===== src/rtl/axi_stream_insert_ctrl.sv =====
// Prepends a 1..N byte header to each AXI-Stream packet, realigning the payload
// so that the merged packet is byte-contiguous from the MSB lane of its first beat.
module axi_stream_insert_ctrl #(
   parameter int DATA_WD      = 32,
   parameter int DATA_BYTE_WD = DATA_WD / 8,
   parameter int BYTE_CNT_WD  = $clog2(DATA_BYTE_WD)
) (
   input  logic                    clk,
   input  logic                    rst_n,

   input  logic                    valid_in,
   output logic                    ready_in,
   input  logic [DATA_WD-1:0]      data_in,
   input  logic [DATA_BYTE_WD-1:0] keep_in,
   input  logic                    last_in,

   input  logic                    valid_insert,
   output logic                    ready_insert,
   input  logic [DATA_WD-1:0]      data_insert,
   input  logic [DATA_BYTE_WD-1:0] keep_insert,
   input  logic [BYTE_CNT_WD-1:0]  byte_insert_cnt,

   output logic                    valid_out,
   input  logic                    ready_out,
   output logic [DATA_WD-1:0]      data_out,
   output logic [DATA_BYTE_WD-1:0] keep_out,
   output logic                    last_out
);

   localparam int N  = DATA_BYTE_WD;
   localparam int HW = BYTE_CNT_WD + 1;

   localparam logic [1:0] S_IDLE   = 2'd0;
   localparam logic [1:0] S_STREAM = 2'd1;
   localparam logic [1:0] S_TAIL   = 2'd2;

   logic [1:0]         state;
   logic [DATA_WD-1:0] res_data;
   logic [N-1:0]       res_keep;
   logic [HW-1:0]      hdr_len;

   logic               out_free;
   logic               hdr_fire;
   logic               data_fire;
   logic               tail_fire;
   logic               tail_needed;
   logic [N-1:0]       low_mask;
   logic [DATA_WD-1:0] src_data;
   logic [N-1:0]       src_keep;
   logic [DATA_WD-1:0] merged_data;
   logic [N-1:0]       merged_keep;
   logic               unused_keep_insert;

   // byte_insert_cnt alone defines the header length.
   assign unused_keep_insert = &{1'b0, keep_insert};

   assign out_free     = !valid_out || ready_out;
   assign ready_insert = (state == S_IDLE);
   assign ready_in     = (state == S_STREAM) && out_free;

   assign hdr_fire  = valid_insert && ready_insert;
   assign data_fire = valid_in && ready_in;
   assign tail_fire = (state == S_TAIL) && out_free;

   // Residual sits in the low H lanes; shifting {residual, incoming} right by H
   // bytes puts the residual on top and the incoming top N-H bytes below it.
   // The tail beat is the same shift with an empty incoming word.
   assign src_data    = (state == S_TAIL) ? '0 : data_in;
   assign src_keep    = (state == S_TAIL) ? '0 : keep_in;
   assign merged_data = DATA_WD'({res_data, src_data} >> {hdr_len, 3'b000});
   assign merged_keep = N'({res_keep, src_keep} >> hdr_len);

   assign low_mask    = ~({N{1'b1}} << hdr_len);
   assign tail_needed = |(keep_in & low_mask);

   // NOTE: registers use non-blocking assignments so every block samples the
   // pre-edge values of the others, regardless of evaluation order.
   always_ff @(posedge clk or negedge rst_n) begin
      if (!rst_n) begin
         state    <= S_IDLE;
         // NOTE: the residual is real packet state, so it is cleared on reset to
         // keep a killed packet from leaking into the next one.
         res_data <= '0;
         res_keep <= '0;
         hdr_len  <= '0;
      end else begin
         case (state)
            S_IDLE: begin
               if (hdr_fire) begin
                  res_data <= data_insert;
                  res_keep <= '1;
                  hdr_len  <= HW'(byte_insert_cnt) + HW'(1);
                  state    <= S_STREAM;
               end
            end
            S_STREAM: begin
               if (data_fire) begin
                  res_data <= data_in;
                  res_keep <= keep_in;
                  if (last_in) state <= tail_needed ? S_TAIL : S_IDLE;
               end
            end
            S_TAIL: begin
               if (tail_fire) state <= S_IDLE;
            end
            default: state <= S_IDLE;
         endcase
      end
   end

   always_ff @(posedge clk or negedge rst_n) begin
      if (!rst_n) begin
         valid_out <= 1'b0;
         data_out  <= '0;
         keep_out  <= '0;
         last_out  <= 1'b0;
      end else if (data_fire || tail_fire) begin
         valid_out <= 1'b1;
         data_out  <= merged_data;
         keep_out  <= merged_keep;
         last_out  <= tail_fire || (last_in && !tail_needed);
      end else if (ready_out) begin
         valid_out <= 1'b0;
      end
   end

endmodule


===== config.mk =====
export PLATFORM = asap7
export DESIGN_NAME = axi_stream_insert_ctrl
export DESIGN_NICKNAME = d
export VERILOG_FILES = /design/src/rtl/axi_stream_insert_ctrl.sv
export SDC_FILE = /design/constraint.sdc
export NUM_CORES = 1
export LEC_CHECK = 0
export BUFFER_PORTS_ARGS = -buffer_cell BUFx2_ASAP7_75t_R
export CELL_PAD_IN_SITES_DETAIL_PLACEMENT = 1
export CELL_PAD_IN_SITES_GLOBAL_PLACEMENT = 1
export CORE_AREA = 1.2 1.2 17.4 17.6
export CORNER = BC
export CTS_CLUSTER_SIZE = 16
export DETAILED_ROUTE_END_ITERATION = 6
export DIE_AREA = 0 0 18.6 18.8
export HOLD_SLACK_MARGIN = 10.0
export PLACE_DENSITY_LB_ADDON = 0.1
export SYNTH_ARGS = -nofsm -noshare
export SYNTH_HDL_FRONTEND = slang
export SYNTH_SLANG_ARGS = --single-unit

===== constraint.sdc =====
# times in ps, capacitances in fF
create_clock -name clk -period 610 [get_ports clk]
set_clock_uncertainty 15 [all_clocks]
set_input_delay 30.5 -clock clk [delete_from_list [all_inputs] [get_ports clk]]
set_output_delay 30.5 -clock clk [all_outputs]
set_load 10 [all_outputs]

==> results of run 1 <==
==> worst reg2reg max path, delay by kind of cell, from the launching register on <==
family	cells	stage delay (ps)
AND/OR/NAND/NOR	1	78
buffers and inverters	2	163
flip-flops	1	42
AO/OA/AOI/OAI	3	58
==> layer usage <==
layer  vias up  part of all wire
M7           -                 0
M6           0                 0
M5           0             0.024
M4          73             0.064
M3         351              0.45
M2        4128              0.46
M1        2773                 -
==> report_power, final <==
| group | leakage (nW) | switching [mW] | internal [mW] |
|---|---|---|---|
| Sequential | 9.53 | 0.0881 | 0.350 |
| Combinational | 45.6 | 0.720 | 0.574 |
| Clock | 1.76 | 0.0745 | 0.0820 |
==> flip-flops by register name, indices dropped and copies added, names as in the netlist <==
| signal | cells |
|---|---|
| state | 2 |
| last_out | 1 |
| res_data | 32 |
| keep_out | 4 |
| res_keep | 4 |
| valid_out | 1 |
| hdr_len | 3 |
| data_out | 32 |
==> final cells by class <==
class                   instances  area share
clock buffers                  13     0.01745
clock inverters                 3    0.002198
inverters                      82     0.03408
multi-input cells             464      0.4438
flip-flops and latches         79      0.2822
well taps                     120     0.03298
tie cells                      79     0.03256
repair buffers                224      0.1547
==> cell families (layout without fill, tap and decap cells) <==
family,after synthesis,after routing
xor+xnor,1,1
flops,79,79
compound gates,246,246
buf+inv,138,322
other cells,1,79
simple gates,217,217
==> metrics by stage <==
step | area (um^2) | total power [mW] | worst slack (ps) | instances
4_1_cts | 106.0 | 1.890 | 256.0 | 1062
2_1_floorplan | 88.66 | 1.513 | 405.9 | 760
3_3_place_gp | 96.52 | 1.674 | 260.7 | 945
5_1_grt | 106.1 | 1.959 | 238.4 | 1064
6_report | 106.1 | 1.888 | 252.0 | 1064
3_5_place_dp | 96.52 | 1.684 | 258.2 | 945
==> placed cells by master, fill, tap and decap left out, drive strengths merged, types with 33 or more instances in the layout <==
master,instances
INV,85
AND3,36
AO21,68
TIEHI,79
NAND2,46
DFFASRHQN,79
OR3,33
BUF,237
OA21,51
OA211,42
AND2,71
==> cells in the mapped netlist <==
master       count
XNOR2x2          1
INVx2            2
OR2x6            1
INVx1           80
BUFx4f           1
AO32x1           1
AND2x2          71
OAI22x1          9
AND4x1           1
BUFx3           14
BUFx6f           3
NOR2x2           1
NAND2x1         46
AO21x1          67
OA22x2           9
AO21x2           1
AOI21x1         28
OR3x1           33
DFFASRHQNx1     79
AND3x1          36
AOI221x1         6
TIEHIx1          1
OA21x2          51
AO22x1           8
OA211x2         42
AO221x1          7
BUFx2           38
OAI21x1          2
OR2x2           28
AOI22x1         15
==> how the worst min path moves through the flow <==
| stage | start | to | depth (start not counted) |
|---|---|---|---|
| 2_1_floorplan | rst_n | data_out[0]$_DFFE_PN0P_ | 0 |
| 3_3_place_gp | keep_out[2]$_DFFE_PN0P_ | keep_out[2]$_DFFE_PN0P_ | 1 |
| 4_1_cts | valid_in | valid_out$_DFFE_PN0P_ | 3 |
| 6_report | data_in[5] | data_out[5]$_DFFE_PN0P_ | 5 |
| 5_1_grt | data_insert[25] | res_data[25]$_DFFE_PN0P_ | 4 |
| 3_5_place_dp | keep_out[2]$_DFFE_PN0P_ | keep_out[2]$_DFFE_PN0P_ | 1 |
==> flow_metrics.py, run 1 <==
metrics = {
    "synth": {
        "largest_family_of_logic_cells_by_synthesized_area": "compound AO/OA/AOI/OAI gates",
        "ys_types": 30,
        "synthSimpleGateAreaFrac": 0.2246,
        "synthTopCellsByArea": "DFFASRHQNx1 (35%), AND2x2 (7.3%), AO21x1 (6.9%), OA21x2 (6.1%), OA211x2 (5.7%)",
        "synth_adder_area_share": 0,
        "yosys_reg_bits": 79,
        "synth_xor_xnor_area_share": 0.001881,
        "netlist_instances": 682,
        "synth_area_leader_cell": "DFFASRHQNx1",
        "synth_compound_gate_area_share": 0.3260,
        "synth_sequential_area_ratio": 0.3513,
        "syn_area_um2": 85.25,
        "yosys_warns": 1,
        "yosysTopAreaCellShare": 0.3513,
        "post_synth.cell_area_avg_um2": 0.1250,
    },
    "global_routing": {
        "global_route.overflow_total": 0,
        "grt_pass1_wl_um": 3948,
        "grt_usage": 0.09039,
        "gr-max-usage-layer": "M2",
        "fraction_of_m3_tracks_used_by_global_routing": 0.1730,
        "grt_use_m4": 0.01882,
        "number_of_global_route_vias_before_repair": 6846,
        "grt_use_m2": 0.2316,
        "grt_start_max_net_pins": 81,
    },
    "power_and_ir_drop": {
        "vdd_ir_drop_max_mv": 5.797,
        "power.leakage_nw": 56.86,
        "power-per-cell-area_nw_per_um2": 17790,
    },
    "die": {
        "fp.coreArea_um2": 261.6,
        "initial_standard_cell_utilization_of_the_core": 0.3259,
        "core.rowCount": 60,
        "design.die.area_um2": 349.7,
        "num_io_pins": 120,
        "fp.dieW_um": 18.60,
        "vertical_die_dimension_um": 18.80,
    },
    "worst_setup_path": {
        "cp-endpoint": "keep_out[1]$_DFFE_PN0P_",
        "required_ps": 641,
        "r2r_setup_slack_ps": 252,
        "worst_setup_path_start_kind": "flop",
        "cell_breakdown_of_the_critical_path": "BUFx3 > INVx2 > AND2x2 > AO21x1 > OA21x2 > AO22x1",
        "path_delay_family": "buffers and inverters",
        "timing.critical_path.buf_inv": 2,
        "ff2ff_path_depth": 6,
        "cp-end-kind": "flop",
        "critical_path_arrival_ps": 389,
        "rr_endpoint": "keep_out[1]$_DFFE_PN0P_",
        "worst_r2r_startpoint": "hdr_len[0]$_DFFE_PN0P_",
        "crit_fanout": 80,
        "setup.worst_path.class": "flop to flop",
        "cp_slowest_stage_delay_ps": 97,
        "path_depth": 6,
        "crit_path_start": "hdr_len[0]$_DFFE_PN0P_",
        "cp_slowest_cell": "INVx2",
    },
    "cts": {
        "cts_setup_buffers": 0,
        "max-clock-path-buffers": 2,
        "clk_transition_reported_paths_ps": 20,
        "cts_buffers": 9,
        "root_buffer": "BUFx4",
        "clk-insertion-delay-late_ps": 49,
        "cts_hold_buffers": 101,
        "cts.sink_count": 79,
        "cts_resized": 0,
        "htree_num_levels": 3,
        "cts_tree": "built",
    },
    "placement": {
        "portBuffers": 115,
        "place_hpwl_um": 1836,
        "replace_congestion": 0.5832,
    },
    "routing": {
        "wl_m4_um": 166,
        "m3RoutedLength_um": 1182,
        "final_antenna_net_count": 0,
        "viasPerCell": 6.884,
        "dr.first_iter.drc_count": 136,
        "drtPass1Iterations": 4,
        "route.final.wire_length_um": 2600,
        "m2Wirelength_um": 1187,
        "via_count": 7325,
        "post_drt_wl_per_cell_um": 2.444,
        "post_route_drc_violation_count": 0,
    },
    "finish": {
        "layout.filler_cells": 1756,
        "design.final.nets": 1019,
        "post_route_cells_drive_above_1_share": 0.4735,
        "antenna-diode-count": 0,
        "final_core_util": 0.4057,
        "multi_input_comb_area_um2": 47.09,
        "synthToLayoutAreaGrowth_pct": 24.47,
        "register_area_um2": 29.95,
    },
    "run_status": {
        "run_status": "completed",
    },
    "job": {
        "cap_viol_max_count": 0,
    },
    "timing": {
        "finalSetupViolCount": 0,
        "slew_viol_final": 0,
        "worst-slew-pin-transition_ps": 189.0,
        "timing.hold.ws_ps": 11.22,
        "fmaxAchievable_mhz": 2793,
        "hold_viol": 0,
        "layout_worst_path_cycle_share": 0.5869,
        "max_slew_margin": 0.4094,
        "final.min_clock_period_ps": 358.0,
        "grt_setup_unrepaired": "no",
        "timing.setup.tns_ps": 0,
    },
    "hold_path": {
        "hold_path.class": "input pin to flop",
    },
}
No activity file was read; power rests on OpenSTA's default activity.
==> inputs of run 2 (changes only) <==
--- a/config.mk
+++ b/config.mk
@@ -5,14 +5,15 @@
 export SDC_FILE = /design/constraint.sdc
 export NUM_CORES = 1
 export LEC_CHECK = 0
+export ABC_AREA = 1
 export BUFFER_PORTS_ARGS = -buffer_cell BUFx2_ASAP7_75t_R
 export CELL_PAD_IN_SITES_DETAIL_PLACEMENT = 1
 export CELL_PAD_IN_SITES_GLOBAL_PLACEMENT = 1
-export CORE_AREA = 1.2 1.2 17.4 17.6
+export CORE_AREA = 1.2 1.2 18.7 18.9
 export CORNER = BC
 export CTS_CLUSTER_SIZE = 16
 export DETAILED_ROUTE_END_ITERATION = 6
-export DIE_AREA = 0 0 18.6 18.8
+export DIE_AREA = 0 0 19.9 20.1
 export HOLD_SLACK_MARGIN = 10.0
 export PLACE_DENSITY_LB_ADDON = 0.1
 export SYNTH_ARGS = -nofsm -noshare
==> constraint.sdc (replaced) <==
# times in ps, capacitances in fF
create_clock -name clk -period 290 [get_ports clk]
set_clock_uncertainty 15 [all_clocks]
set_input_delay 14.5 -clock clk [delete_from_list [all_inputs] [get_ports clk]]
set_output_delay 14.5 -clock clk [all_outputs]
set_load 10 [all_outputs]
==> run 2 against run 1 <==
  * The run now ends with setup timing unresolved
  * Hold slack about the same
  * Non-clock buffer count rose by 198
  * First-iteration DRC count increased by 10%
  * Clock-buffer cell count is 1 lower
  * Maximum frequency grew 21%
  * Worst setup slack worse by 260 ps
  * Sequential share of layout area decreased by 6.1 points
  * Wire length up 8.5%
  * Design area grew 27%
  * Synthesized cell count rose by 23%
==> flow_metrics.py, run 2 <==
metrics = {
    "routing": {
        "post_route_drc_violation_count": 0,
        "m2Wirelength_um": 1350,
        "final_antenna_net_count": 0,
        "post_drt_wl_per_cell_um": 1.969,
        "wl_m4_um": 192,
        "m3RoutedLength_um": 1208,
        "viasPerCell": 6.052,
        "dr.first_iter.drc_count": 150,
        "via_count": 8666,
        "route.final.wire_length_um": 2820,
        "drtPass1Iterations": 4,
    },
    "synth": {
        "synthTopCellsByArea": "DFFASRHQNx1 (30%), NAND2x1 (15%), OAI21x1 (14%), NOR2x1 (10%), AOI21x1 (8.7%)",
        "ys_types": 26,
        "yosysTopAreaCellShare": 0.3014,
        "syn_area_um2": 99.36,
        "synth_sequential_area_ratio": 0.3014,
        "synth_area_leader_cell": "DFFASRHQNx1",
        "synth-async-reset-ratio": 1.000,
        "synth_top_flop_cell": "DFFASRHQNx1",
        "yosys_reg_bits": 79,
        "netlist_instances": 841,
        "post_synth.cell_area_avg_um2": 0.1181,
        "synth.most_common_cell": "NAND2x1",
        "yosys-top-cells-count": "NAND2x1 (167), OAI21x1 (120), NOR2x1 (116), INVx1 (101), DFFASRHQNx1 (79)",
        "yosys_warns": 1,
    },
    "placement": {
        "replace_congestion": 0.5449,
        "place_hpwl_um": 2010,
        "place_ws_ps": 44.45,
        "portBuffers": 115,
    },
    "finish": {
        "final_common_cell": "BUFx2",
        "layout.cells.most_common_list": "BUFx2 (398), NAND2x1 (166), OAI21x1 (120)",
        "antenna-diode-count": 0,
        "synthToLayoutAreaGrowth_pct": 36.02,
        "design.final.nets": 1377,
        "largestRegisters": "data_out: 32 flops, res_data: 32 flops",
        "post_route_cells_drive_above_1_share": 0.3894,
    },
    "global_routing": {
        "grt_use_m2": 0.2370,
        "global_route.overflow_total": 0,
        "grt_pass1_wl_um": 4260,
        "number_of_global_route_vias_before_repair": 7943,
        "gr-max-usage-layer": "M2",
        "fraction_of_m3_tracks_used_by_global_routing": 0.1437,
        "grt_use_m4": 0.01828,
        "grt_usage": 0.08483,
        "grt_start_max_net_pins": 93,
    },
    "die": {
        "fp.coreArea_um2": 306.1,
        "core.rowCount": 65,
        "initial_standard_cell_utilization_of_the_core": 0.3246,
        "num_io_pins": 120,
        "design.die.area_um2": 400.0,
        "vertical_die_dimension_um": 20.10,
        "fp.dieW_um": 19.90,
    },
    "cts": {
        "cts_tree": "built",
        "clk_transition_reported_paths_ps": 21,
        "root_buffer": "BUFx4",
        "htree_num_levels": 3,
        "clk-insertion-delay-late_ps": 51,
        "cts.sink_count": 79,
        "max-clock-path-buffers": 2,
        "cts_buffers": 9,
    },
    "power_and_ir_drop": {
        "power-per-cell-area_nw_per_um2": 35440,
        "vdd_ir_drop_max_mv": 10.36,
        "power.leakage_nw": 68.75,
    },
    "timing": {
        "layout_worst_path_cycle_share": 1.022,
        "max_slew_margin": 0.3763,
        "timing.setup.tns_ps": -7.638,
        "setup_slack_ps": -6.487,
        "finalSetupViolCount": 2,
        "final.min_clock_period_ps": 296.5,
        "fmaxAchievable_mhz": 3373,
        "worst-slew-pin-transition_ps": 199.6,
        "hold_viol": 0,
        "slew_viol_final": 0,
    },
    "worst_setup_path": {
        "critical_path_arrival_ps": 328,
        "crit_fanout": 92,
        "worst_setup_path_start_kind": "flop",
        "setup.worst_path.class": "flop to flop",
        "required_ps": 322,
        "cp-end-kind": "flop",
    },
    "hold_path": {
        "hold_path.class": "input pin to flop",
    },
    "run_status": {
        "run_status": "finished with violations",
        "violations": "setup timing",
    },
    "job": {
        "cap_viol_max_count": 0,
    },
}
-- run 2: power breakdown --
group / internal (mW) / leakage [nW] / total (mW) / switching, mW
logic: 1.34 / 58.2 / 3.63 / 2.29
clock network: 0.118 / 1.28 / 0.276 / 0.158
registers: 0.745 / 9.31 / 0.888 / 0.143
total: 2.20 / 68.7 / 4.79 / 2.59
-- run 2: routing by layer --
metal / vias up / part of all wire
M1: 3474 / -
M2: 4787 / 0.48
M3: 341 / 0.43
M4: 64 / 0.068
M5: 0 / 0.024
M6: 0 / 0
M7: - / 0
-- run 2: worst max-delay path: stages, from the launching register on --
cell         delay, ps
DFFASRHQNx1         49
BUFx8               33
NAND2x2             32
OA21x2              19
BUFx2               14
NOR2x1               6
BUFx2               18
OAI21x1             10
BUFx2               18
AOI21x1              6
BUFx2               14
-- run 2: worst paths after layout --
path,start,end,slack [ps],cells after the start
max,hdr_len[0]$_DFFE_PN0P_,data_out[10]$_DFFE_PN0P_,-6,10
max in group asynchronous,rst_n,res_data[13]$_DFFE_PN0P_,197,7
min in group asynchronous,rst_n,data_out[23]$_DFFE_PN0P_,22,7
max reg2reg,hdr_len[0]$_DFFE_PN0P_,data_out[10]$_DFFE_PN0P_,-6,10
min reg2reg,data_out[16]$_DFFE_PN0P_,data_out[16]$_DFFE_PN0P_,34,2
min,data_in[7],res_data[7]$_DFFE_PN0P_,11,7
-- run 2: layout make-up --
type / instances / area [um^2]
fill: 2265 / 171.0
multi-input combinational: 601 / 60.11
timing repair buffer: 422 / 31.51
sequential: 79 / 29.95
inverter: 105 / 4.666
tap: 130 / 3.791
tie: 79 / 3.455
clock buffer: 12 / 1.341
clock inverter: 4 / 0.3353
-- run 2: cells by family after synthesis --
family          synth area share
simple gates              0.3175
compound gates            0.2869
other cells            0.0004402
buf+inv                  0.09376
flops                     0.3014
-- run 2: repair_timing --
action                                  CTS  global route
gates resized for setup                   0             2
endpoints found under the hold margin   158            34
hold buffers                            235            47
endpoints found under the setup margin    0             1
setup buffers                             0             0
-- run 2: stage by stage --
| step | cells | total power, mW | cell area [um^2] | hold slack, ps | util |
|---|---|---|---|---|---|
| 6_report | 1432 | 4.790 | 135.2 | 11.18 | 0.4415 |
| 5_1_grt | 1432 | 4.999 | 135.2 | 10.26 | 0.4415 |
| 4_1_cts | 1385 | 4.775 | 131.6 | -9.074 | 0.4301 |
| 3_5_place_dp | 1134 | 4.126 | 112.8 | 6.338 | 0.3686 |
| 3_3_place_gp | 1134 | 4.119 | 112.8 | 6.681 | 0.3686 |
| 2_1_floorplan | 919 | 3.693 | 102.8 | -17.40 | - |
